===== src/rtl/booth_mul_sequencer.sv =====
// Command sequencer for booth_multiplier: accepts operands, issues ld / ld_pp,
// waits for the ld_p completion pulse and returns the product (or a timeout error).
module booth_mul_sequencer #(
  parameter int W       = 16,
  parameter int TIMEOUT = 64
) (
  input  logic           clk,
  input  logic           reset,
  input  logic           req_valid,
  output logic           req_ready,
  input  logic [W-1:0]   req_a,
  input  logic [W-1:0]   req_b,
  output logic [W-1:0]   mul_a,
  output logic [W-1:0]   mul_b,
  output logic           mul_ld,
  output logic           mul_ld_pp,
  input  logic           mul_done,
  input  logic [2*W-1:0] mul_product,
  output logic           rsp_valid,
  input  logic           rsp_ready,
  output logic [2*W-1:0] rsp_product,
  output logic           rsp_err
);

  typedef enum logic [2:0] {
    IDLE,
    LOAD,
    GAP,
    LOAD_PP,
    WAIT_DONE,
    RESP
  } state_e;

  localparam logic [7:0] TimeoutCnt = TIMEOUT[7:0];

  state_e         state_q, state_d;
  logic [W-1:0]   a_q, a_d;
  logic [W-1:0]   b_q, b_d;
  logic           ld_q, ld_d;
  logic           ldpp_q, ldpp_d;
  logic [7:0]     cnt_q, cnt_d;
  logic           done_seen_q, done_seen_d;
  logic           req_ready_q, req_ready_d;
  logic           rsp_valid_q, rsp_valid_d;
  logic [2*W-1:0] rsp_product_q, rsp_product_d;
  logic           rsp_err_q, rsp_err_d;
  logic [7:0]     cnt_inc;

  assign cnt_inc = cnt_q + 8'd1;

  always_ff @(posedge clk or posedge reset) begin
    if (reset) begin
      state_q       <= IDLE;
      a_q           <= '0;
      b_q           <= '0;
      ld_q          <= 1'b0;
      ldpp_q        <= 1'b0;
      cnt_q         <= '0;
      done_seen_q   <= 1'b0;
      req_ready_q   <= 1'b1;
      rsp_valid_q   <= 1'b0;
      rsp_product_q <= '0;
      rsp_err_q     <= 1'b0;
    end else begin
      state_q       <= state_d;
      a_q           <= a_d;
      b_q           <= b_d;
      ld_q          <= ld_d;
      ldpp_q        <= ldpp_d;
      cnt_q         <= cnt_d;
      done_seen_q   <= done_seen_d;
      req_ready_q   <= req_ready_d;
      rsp_valid_q   <= rsp_valid_d;
      rsp_product_q <= rsp_product_d;
      rsp_err_q     <= rsp_err_d;
    end
  end

  // Strobes are computed one state ahead so each is a clean registered pulse.
  always_comb begin
    state_d       = state_q;
    a_d           = a_q;
    b_d           = b_q;
    ld_d          = 1'b0;
    ldpp_d        = 1'b0;
    cnt_d         = cnt_q;
    done_seen_d   = done_seen_q;
    req_ready_d   = req_ready_q;
    rsp_valid_d   = rsp_valid_q;
    rsp_product_d = rsp_product_q;
    rsp_err_d     = rsp_err_q;

    unique case (state_q)
      IDLE: begin
        if (req_valid && req_ready_q) begin
          a_d         = req_a;
          b_d         = req_b;
          ld_d        = 1'b1;
          req_ready_d = 1'b0;
          state_d     = LOAD;
        end
      end
      LOAD: state_d = GAP;
      GAP: begin
        ldpp_d  = 1'b1;
        state_d = LOAD_PP;
      end
      LOAD_PP: begin
        cnt_d       = '0;
        done_seen_d = 1'b0;
        state_d     = WAIT_DONE;
      end
      WAIT_DONE: begin
        cnt_d = cnt_inc;
        if (mul_done) done_seen_d = 1'b1;
        // The falling edge of ld_p takes priority over a coincident timeout.
        if (done_seen_q && !mul_done) begin
          rsp_product_d = mul_product;
          rsp_err_d     = 1'b0;
          rsp_valid_d   = 1'b1;
          state_d       = RESP;
        end else if (cnt_inc == TimeoutCnt) begin
          rsp_product_d = '0;
          rsp_err_d     = 1'b1;
          rsp_valid_d   = 1'b1;
          state_d       = RESP;
        end
      end
      RESP: begin
        if (rsp_ready) begin
          rsp_valid_d = 1'b0;
          req_ready_d = 1'b1;
          state_d     = IDLE;
        end
      end
      default: state_d = IDLE;
    endcase
  end

  assign req_ready   = req_ready_q;
  assign mul_a       = a_q;
  assign mul_b       = b_q;
  assign mul_ld      = ld_q;
  assign mul_ld_pp   = ldpp_q;
  assign rsp_valid   = rsp_valid_q;
  assign rsp_product = rsp_product_q;
  assign rsp_err     = rsp_err_q;

endmodule

===== config.mk =====
export PLATFORM = asap7
export DESIGN_NAME = booth_mul_sequencer
export DESIGN_NICKNAME = d
export VERILOG_FILES = /design/src/rtl/booth_mul_sequencer.sv
export SDC_FILE = /design/constraint.sdc
export NUM_CORES = 1
export LEC_CHECK = 0
export BUFFER_PORTS_ARGS = -buffer_cell BUFx2_ASAP7_75t_R
export CAP_MARGIN = 20
export CORE_UTILIZATION = 32
export CORNER = BC
export DETAILED_ROUTE_END_ITERATION = 8
export PLACE_DENSITY_LB_ADDON = 0.3
export SLEW_MARGIN = 5
export SYNTH_ARGS = -nofsm -noshare
export SYNTH_HDL_FRONTEND = slang
export SYNTH_SLANG_ARGS = --single-unit

===== constraint.sdc =====
# times in ps, capacitances in fF
create_clock -name clk -period 280 [get_ports clk]
set_input_delay 84 -clock clk [delete_from_list [all_inputs] [get_ports clk]]
set_output_delay 84 -clock clk [all_outputs]
set_load 10 [all_outputs]

==> summary.md, run 1 <==
| Metric | Value |
|---|---|
| Slew headroom | `56.2%` |
| Max clock buf depth | `2` |
| Max-cap violation count | `0` |
| DR pass1 iterations | `2` |
| Max rail drop VDD | `0.00502 V` |
| Crit start category | `register` |
| CP Class | `register to primary output` |
| Clk sinks | `81` |
| Final Util | `43.0%` |
| Synthesized area per cell | `0.152 um^2` |
| P&R area growth vs syn | `32.8%` |
| Hold Fails Final Rpt | `0` |
| Vias post-DR | `3923` |
| Distinct cells, synth | `26` |
| Logic pwr share | `55.2%` |
| DPL Wire Length | `876 um` |
| Post-synthesis adder-cell area fraction | `0%` |
| IO Count | `138` |
| Share of layout cells above drive strength 1 | `44.3%` |
| DRC | `0` |
| CP Max Fanout | `5` |
| Design area | `69.9 um^2` |
| Setup TNS | `0 ps` |
| M4 WL post-DR | `80 um` |
| Placed Instances | `647` |
| Post-cts resize count | `0` |
| Psw | `1.11 mW` |
| Clk pin slew, worst setup/hold paths | `17 ps` |
| Root buffer cell | `BUFx4` |
| GPL Wtd Cong | `0.555` |
| Seq pwr share | `32.2%` |
| # H-tree levels | `3` |
| Transition time of the tightest slew-check pin | `140 ps` |
| Drt initial violations | `97` |
| Routed Wire Length | `1160 um` |
| CP required | `196 ps` |
| Clock power frac | `12.7%` |
| WL M2 | `459 um` |
| Die area | `220 um^2` |
| Largest family of logic cells by synthesized area | `compound AO/OA/AOI/OAI gates` |
| First-pass GRT wire length | `1910 um` |
| Initial cell density of the core | `32.4%` |
| Hold buffers post-CTS | `0` |
| Leakage | `31.5 nW` |
| Dominant cell type by area after synthesis | `DFFASRHQNx1` |
| Most frequent cells in the layout | `BUFx2 (140), INVx1 (81), DFFASRHQNx1 (81), TIEHIx1 (81), OA21x2 (37)` |
| Nets | `633` |
| Width of the die | `14.8 um` |
| Largest net degree at the start of global routing | `34` |
| Compound-cell area share of the yosys netlist | `17.8%` |
| Final Cycle Share | `81.8%` |
| Placed inst area | `68.1 um^2` |
| Crit end category | `primary output` |
| Number of I/O port buffers | `137` |
| Total global routing overflow | `0` |
| Ant. Diodes | `0` |
| Vias in the first global route | `3856` |
| Power per cell area | `32900 mW/mm^2` |
| Global Route Usage Sum | `6.70%` |
| Worst EP arrival | `145 ps` |
| Commonest non-fill, non-tap cell in the layout | `BUFx2` |
| Avg WL per Cell | `1.75 um` |
| Core Region | `162 um^2` |
| Simple-gate area share of the yosys netlist | `13.5%` |
| Post-CTS setup buffer count | `0` |
| Post-synthesis cell area | `52.6 um^2` |
| Synth area leaders | `DFFASRHQNx1 (58%), AO32x1 (7.5%), OA21x2 (7.2%), INVx1 (6.8%), OR2x2 (6.0%)` |
| DIE HEIGHT | `14.8 um` |
| Period minus WS final | `229 ps` |
| Routed wl M3 | `535 um` |
| Synth top area share | `58.3%` |
| Non-filler instance count after layout | `663` |
| Syn. warnings | `1` |
| Internal | `1.19 mW` |
| Sequential-to-total area share from yosys stat | `58.3%` |
| Vias per cell | `5.92` |
| Final ANT Viol Nets | `0` |
| TritonCTS clock tree | `done` |
| Register bit total from synthesis | `81` |
| RSZ-0062 raised after global routing | `false` |
| Switching part of the total power | `48.1%` |
| Slew Viols, Final | `0` |
| Worst hold path class | `register to register` |
| Fmax | `4370 MHz` |
| XOR/XNOR Fraction of Synth Area | `0.305%` |
| Final hold slack | `38.7 ps` |
| Syn Inst Count | `347` |
| Row count | `47` |
| Skew final | `2.95 ps` |
| Inserted Clock Buffers | `9` |
| Final setup vio count | `0` |
| Worst skew pair latency | `47 ps` |
| Status | `finished clean` |
path summary, 6_finish.rpt:
kind                                   startpoint                     to  slack, ps  depth (start not counted)
min reg2reg                 rsp_valid$_DFFE_PP0P_  rsp_valid$_DFFE_PP0P_         39                          1
max                         req_ready$_DFFE_PP1P_              req_ready         51                          2
max in group asynchronous                   reset   mul_a[2]$_DFFE_PP0P_        148                          3
min                         rsp_valid$_DFFE_PP0P_  rsp_valid$_DFFE_PP0P_         39                          1
max reg2reg                state_q[1]$_DFFE_PP0P_   cnt_q[0]$_DFFE_PP0P_         58                          5
min in group asynchronous                   reset   cnt_q[2]$_DFFE_PP0P_         57                          2
state kept, by name, summed over array words and instances, names as in the netlist:
signal and count:
mul_a 16, state_q 3, mul_ld_pp 1, rsp_product 32, mul_ld 1, done_seen_q 1, req_ready 1, rsp_valid 1
cnt_q 8, mul_b 16, rsp_err 1
critical path: stages, from the launching register on:
cell and delay [ps]:
DFFASRHQNx1 55, INVx1 14, BUFx2 28
area by class of cell:
type	count	area (um^2)
Timing Repair Buffer	144	10.8
Inverter	83	3.66
Multi-Input combinational cell	164	16.7
Clock buffer	15	1.72
Tap cell	94	2.74
Clock inverter	1	0.0875
Fill cell	868	92.5
Tie cell	81	3.54
Sequential cell	81	30.7
metrics by stage:
stage / worst slack (ps) / total power [mW]
6_report: 51.0 / 2.30
5_1_grt: 43.8 / 2.38
4_1_cts: 48.4 / 2.32
3_5_place_dp: 59.1 / 2.03
3_3_place_gp: 59.5 / 2.02
2_1_floorplan: 86.2 / 1.77
synthesized netlist by cell type (all sizes together):
cell       number
INV            83
DFFASRHQN      81
OR2            38
OA21           37
AO32           34
BUF            18
NAND2           9
AO21            7
OR3             7
AND3            6
NOR2            6
OR4             6
AND2            5
OAI21           5
OA211           2
OA31            1
TIEHI           1
XOR2            1
cells by family after synthesis:
| family | Yosys count |
|---|---|
| flip-flops | 81 |
| other | 1 |
| AO/OA/AOI/OAI | 86 |
| AND/OR/NAND/NOR | 77 |
| XOR/XNOR | 1 |
| buffers and inverters | 101 |
per-layer routing:
layer	share of wire (%)	global-route usage, %	vias to the layer above
M7	0	0	-
M6	0	0	0
M5	7.4	3.87	0
M4	6.9	2.03	97
M3	46	12.5	217
M2	40	14.7	2132
M1	-	-	1477
power groups by stage:
stage	logic [mW]	clock network (mW)	registers [mW]
finish	1.27	0.292	0.740
global route	1.31	0.313	0.751
CTS	1.28	0.299	0.742
detailed placement	1.28	0	0.753
global placement	1.27	0	0.750
floorplan	1.03	0	0.731
No activity file was read; power rests on OpenSTA's default activity.
==> run 2: changes to the inputs <==
- ABC_AREA: not set -> 1
- clock period: 280 -> 230 ps (I/O delays scaled with it)
==> summary.md, run 2 <==
| Metric | Value |
|---|---|
| Switching part of the total power | `27.2%` |
| Global Route Usage Sum | `6.36%` |
| DPL Wire Length | `906 um` |
| CP required | `262 ps` |
| Synth cell count leaders | `INVx1 (86), DFFASRHQNx1 (81), NAND2x1 (39)` |
| First-pass GRT wire length | `1850 um` |
| Avg WL per Cell | `1.69 um` |
| Slew Viols, Final | `0` |
| Internal | `552 uW` |
| Max incr delay on CP | `58 ps` |
| CP max stage cell | `DFFASRHQNx1` |
| Crit start category | `register` |
| Vias per cell | `5.77` |
| Worst path top cell family by delay | `simple AND/OR/NAND/NOR gates` |
| Hold buffers post-CTS | `0` |
| TritonCTS clock tree | `done` |
| RSZ-0062 raised after global routing | `false` |
| Fmax | `4470 MHz` |
| Final ANT Viol Nets | `0` |
| Period minus WS final | `224 ps` |
| Max-cap violation count | `0` |
| Final setup vio count | `0` |
| Crit-path cells | `NOR2x2 > NAND2x2 > NOR3x2 > OAI21x1 > NAND2x2 > NAND2x2 > INVx6 > OAI21x1` |
| DR pass1 iterations | `3` |
| Design area | `72.2 um^2` |
| CP Max Fanout | `32` |
| Slew headroom | `72.5%` |
| Power per cell area | `10500 mW/mm^2` |
| Worst hold path class | `input pin to register` |
| Core Region | `169 um^2` |
| M4 GRT Util | `2.72%` |
| Ant. Diodes | `0` |
| Inserted Clock Buffers | `9` |
| Sequential-to-total area share from yosys stat | `55.6%` |
| Syn Inst Count | `375` |
| Leakage | `41.2 nW` |
| Synthesized area per cell | `0.147 um^2` |
| Post-CTS setup buffer count | `0` |
| Crit end category | `register` |
| Seq pwr share | `46.7%` |
| Drt initial violations | `84` |
| Number of I/O port buffers | `137` |
| CP Class | `register to register` |
| Status | `finished clean` |
| Post-cts resize count | `0` |
| Nets | `664` |
| Synth top area share | `55.6%` |
| Hold Fails Final Rpt | `0` |
| Commonest non-fill, non-tap cell in the layout | `BUFx2` |
| Vias post-DR | `4014` |
| Largest net degree at the start of global routing | `33` |
| Distinct cells, synth | `24` |
| Max rail drop VDD | `0.00305 V` |
| Async SR Flop Fraction | `100%` |
| Psw | `206 uW` |
| Vias in the first global route | `3907` |
| Setup TNS | `0 ps` |
| M2 Resource Use GR | `13.4%` |
| Clk pin slew, worst setup/hold paths | `17 ps` |
| Dominant cell type by area after synthesis | `DFFASRHQNx1` |
| Row count | `48` |
| Width of the die | `15.1 um` |
| Final Cycle Share | `97.3%` |
| Placed inst area | `70.5 um^2` |
| FF-to-FF setup slack | `6 ps` |
| Primary FF master, synth | `DFFASRHQNx1` |
| Share of layout cells above drive strength 1 | `30.2%` |
| Initial cell density of the core | `32.6%` |
| Max clock buf depth | `2` |
| Max reg flops | `32` |
| Most frequent cells in the layout | `BUFx2 (141), INVx1 (85), DFFASRHQNx1 (81), TIEHIx1 (81), NAND2x1 (39)` |
| Routed Wire Length | `1180 um` |
| # H-tree levels | `3` |
| Syn. warnings | `1` |
| Logic pwr share | `7.1%` |
| CP dominant cell by count | `NAND2x2` |
| Worst EP arrival | `256 ps` |
| Most common cell in the synthesized netlist | `INVx1` |
| Clk sinks | `81` |
| GR Util M3 | `11.9%` |
| Register bit total from synthesis | `81` |
| Total global routing overflow | `0` |
| IO Count | `138` |
| Die area | `229 um^2` |
| DIE HEIGHT | `15.1 um` |
| DRC | `0` |
| WP buf/inv | `1` |
| Clock power frac | `46.2%` |
| Worst skew pair latency | `47 ps` |
| Synth area leaders | `DFFASRHQNx1 (56%), OAI21x1 (7.8%), INVx1 (6.8%), NAND2x1 (6.2%), AND3x1 (6.0%)` |
| P&R area growth vs syn | `30.9%` |
| Skew final | `2.55 ps` |
| Transition time of the tightest slew-check pin | `87.9 ps` |
| GPL Wtd Cong | `0.576` |
| Busiest grt layer | `M2` |
| Post-synthesis cell area | `55.2 um^2` |
| Root buffer cell | `BUFx4` |
==> run 2: changes by cell type in the layout (fill, tap and decap cells not counted), moves of 6 or more <==
cell / previous run / this run
OR2x2: 36 / 0
OAI21x1: 5 / 37
AO32x1: 34 / 6
AND3x1: 6 / 38
NAND2x1: 8 / 39
OA21x2: 37 / 1
AO21x1: 7 / 37
OR3x1: 6 / 0
==> run 2: worst paths after layout <==
path	startpoint	to	cells past startpoint
worst max-delay path	cnt_q[1]$_DFFE_PP0P_	rsp_product[9]$_DFFE_PP0P_	8
worst min-delay path	mul_product[19]	rsp_product[19]$_DFFE_PP0P_	3
worst max register to register	cnt_q[1]$_DFFE_PP0P_	rsp_product[9]$_DFFE_PP0P_	8
worst min register to register	rsp_product[26]$_DFFE_PP0P_	rsp_product[26]$_DFFE_PP0P_	1
max in group asynchronous	reset	rsp_product[1]$_DFFE_PP0P_	3
min in group asynchronous	reset	mul_b[12]$_DFFE_PP0P_	2
==> run 2: tightest hold or removal path: stages <==
cell,delay (ps)
BUFx2,11
NAND2x1,9
OAI21x1,6
==> run 2: per-stage QoR <==
step                      power, mW  utilization [%]  hold slack (ps)  worst slack [ps]  std cells
after global routing          0.783             42.6             30.6              3.71        696
after floorplan               0.387                -             36.9              36.6        455
after detailed placement      0.419             41.6             38.1              20.1        680
after global placement        0.418             41.6             37.9              23.8        680
after CTS                     0.765             42.6             32.2              17.0        696
final                         0.759             42.6             34.0              6.31        696
==> run 2: logic make-up after synthesis <==
family	share of synthesized area, %
simple gates	17.6
other cells	0.0793
buf+inv	10.9
compound gates	15.6
xor+xnor	0.291
flops	55.6
==> run 2: cell type report <==
type                       instances  area [um^2]
fill                             908         97.1
sequential                        81         30.7
multi-input combinational        187         18.4
timing repair buffer             147         11.0
inverter                          88         3.98
tie                               81         3.54
tap                               96         2.80
clock buffer                      15         1.68
clock inverter                     1       0.0875
==> run 2: metal layers <==
metal / share of wire [%] / routed length [um]
M2: 36 / 423
M3: 46 / 541
M4: 10 / 119
M5: 7.7 / 90
M6: 0 / 0
M7: 0 / 0
==> run 2: power by group through the flow <==
stage | logic (mW) | clock network (mW) | registers (mW)
2_1_floorplan | 0.0210 | 0 | 0.366
3_3_place_gp | 0.0536 | 0 | 0.365
3_5_place_dp | 0.0538 | 0 | 0.365
4_1_cts | 0.0540 | 0.357 | 0.354
5_1_grt | 0.0578 | 0.371 | 0.354
6_report | 0.0541 | 0.350 | 0.354
==> run 3: changes to the inputs <==
- CELL_PAD_IN_SITES_DETAIL_PLACEMENT: not set -> 0
- CELL_PAD_IN_SITES_GLOBAL_PLACEMENT: not set -> 1
- PLACE_DENSITY_LB_ADDON: 0.3 -> 0.1
==> summary.md, run 3 (same netlist as run 2, synthesis figures left out) <==
| Metric | Value |
|---|---|
| Max reg flops | `32` |
| First-pass GRT wire length | `1890 um` |
| Setup TNS | `0 ps` |
| Max-cap violation count | `0` |
| Seq pwr share | `49.3%` |
| Worst R2R Path Depth | `8` |
| Worst EP arrival | `249 ps` |
| Number of I/O port buffers | `137` |
| Final ANT Viol Nets | `0` |
| Placed inst area | `70.6 um^2` |
| TritonCTS clock tree | `done` |
| Vias in the first global route | `3856` |
| # H-tree levels | `3` |
| Final Cycle Share | `94.3%` |
| P&R area growth vs syn | `30.7%` |
| Nets | `666` |
| Core Region | `169 um^2` |
| DPL Wire Length | `901 um` |
| Hold Fails Final Rpt | `0` |
| Vias post-DR | `3966` |
| Power per cell area | `9970 mW/mm^2` |
| DRC | `0` |
| Final setup vio count | `0` |
| Final hold slack | `30.5 ps` |
| Share of layout cells above drive strength 1 | `30.2%` |
| Commonest non-fill, non-tap cell in the layout | `BUFx2` |
| Hold buffers post-CTS | `0` |
| DR pass1 iterations | `3` |
| Global Route Usage Sum | `6.56%` |
| Clock power frac | `43.1%` |
| Crit end category | `register` |
| Worst r2r dst | `rsp_product[15]$_DFFE_PP0P_` |
| Status | `finished clean` |
| Max incr delay on CP | `50 ps` |
| Max clock buf depth | `2` |
| CP Class | `register to register` |
| Drt initial violations | `92` |
| Ant. Diodes | `0` |
| Post-cts resize count | `0` |
| Avg WL per Cell | `1.72 um` |
| GPL Wtd Cong | `0.555` |
| Psw | `198 uW` |
| CP required | `262 ps` |
| Placed Instances | `681` |
| Post-CTS setup buffer count | `0` |
| FF-to-FF Start | `cnt_q[5]$_DFFE_PP0P_` |
| Register area | `30.7 um^2` |
| Period minus WS final | `217 ps` |
| RSZ-0062 raised after global routing | `false` |
| Slew headroom | `74.8%` |
| Clk pin slew, worst setup/hold paths | `18 ps` |
| Width of the die | `15.1 um` |
| Critical Path End | `rsp_product[15]$_DFFE_PP0P_` |
| Total global routing overflow | `0` |
| Worst skew pair latency | `47 ps` |
| Initial cell density of the core | `32.6%` |
| Inserted Clock Buffers | `9` |
| DIE HEIGHT | `15.1 um` |
| IO Count | `138` |
| Vias per cell | `5.70` |
| Internal | `521 uW` |
| FF-to-FF setup slack | `13 ps` |
| CP max stage cell | `DFFASRHQNx1` |
| Multi-input logic area | `18.4 um^2` |
| Skew final | `3.10 ps` |
| Row count | `48` |
| Routed Wire Length | `1200 um` |
| Slew Viols, Final | `0` |
| Logic pwr share | `7.6%` |
| Clk sinks | `81` |
| Switching part of the total power | `27.6%` |
| Non-filler instance count after layout | `696` |
| Fmax | `4610 MHz` |
| Crit start category | `register` |
| CP Max Fanout | `32` |
| Most frequent cells in the layout | `BUFx2 (141), INVx1 (85), DFFASRHQNx1 (81), TIEHIx1 (81), NAND2x1 (39)` |
| Fill cells | `938` |
| Max rail drop VDD | `0.00296 V` |
| Die area | `229 um^2` |
| Design area | `72.1 um^2` |
| CP startpoint | `cnt_q[5]$_DFFE_PP0P_` |
| Largest net degree at the start of global routing | `34` |
| Transition time of the tightest slew-check pin | `80.8 ps` |
| Leakage | `41.3 nW` |
| Root buffer cell | `BUFx4` |
| Crit-path cells | `NOR2x1 > NAND2x1 > NOR3x2 > OAI21x1 > NAND2x2 > NAND2x2 > INVx6 > OAI21x1` |
| Worst hold path class | `input pin to asynchronous set/reset pin` |
## run 3: cell count changes in the layout (fill, tap and decap cells not counted), sizes merged
cell	change
BUF	+1
INV	-1
## run 3: power by group through the flow
stage / Sequential [mW] / Combinational [mW] / Clock [mW]
floorplan: 0.366 / 0.0210 / 0
global placement: 0.365 / 0.0547 / 0
detailed placement: 0.365 / 0.0545 / 0
CTS: 0.354 / 0.0547 / 0.319
global route: 0.354 / 0.0585 / 0.335
finish: 0.354 / 0.0545 / 0.310
## run 3: layout make-up
class	count	share of cell area, %
tie	81	4.91
sequential	81	42.6
multi-input combinational	187	25.6
clock buffer	14	2.00
timing repair buffer	149	15.5
inverter	88	5.52
tap	96	3.88
## run 3: critical path, delay by kind of cell (launching register included)
kind	cells	cell delay, ps
buffers and inverters	1	19
AO/OA/AOI/OAI	2	33
flip-flops	1	50
AND/OR/NAND/NOR	5	78
## run 3: worst min-delay path by stage
stage | slack [ps] | cells after the start | endpoint
final | 30 | 2 | mul_b[0]$_DFFE_PP0P_
after CTS | 30 | 2 | mul_b[9]$_DFFE_PP0P_
after floorplan | 37 | 1 | rsp_product[28]$_DFFE_PP0P_
after global placement | 38 | 1 | rsp_product[21]$_DFFE_PP0P_
after global routing | 29 | 2 | mul_b[9]$_DFFE_PP0P_
after detailed placement | 38 | 1 | rsp_product[27]$_DFFE_PP0P_
## run 3: metrics by stage
step                      setup WS [ps]  power (mW)  util [%]
final                              13.1       0.719      42.6
after global routing               3.26       0.747      42.6
after CTS                          16.9       0.728      42.5
after detailed placement           19.5       0.419      41.7
after global placement             23.1       0.420      41.7
after floorplan                    36.6       0.387         -
## run 3: layer usage
layer / routed length, um / share of wire (%) / vias to the layer above / GRT usage [%]
M7: 0 / 0 / - / 0
M6: 0 / 0 / 0 / 0
M5: 87 / 7.3 / 0 / 3.52
M4: 100 / 8.4 / 94 / 2.23
M3: 540 / 45 / 235 / 12.1
M2: 469 / 39 / 2115 / 14.6
M1: - / - / 1522 / -
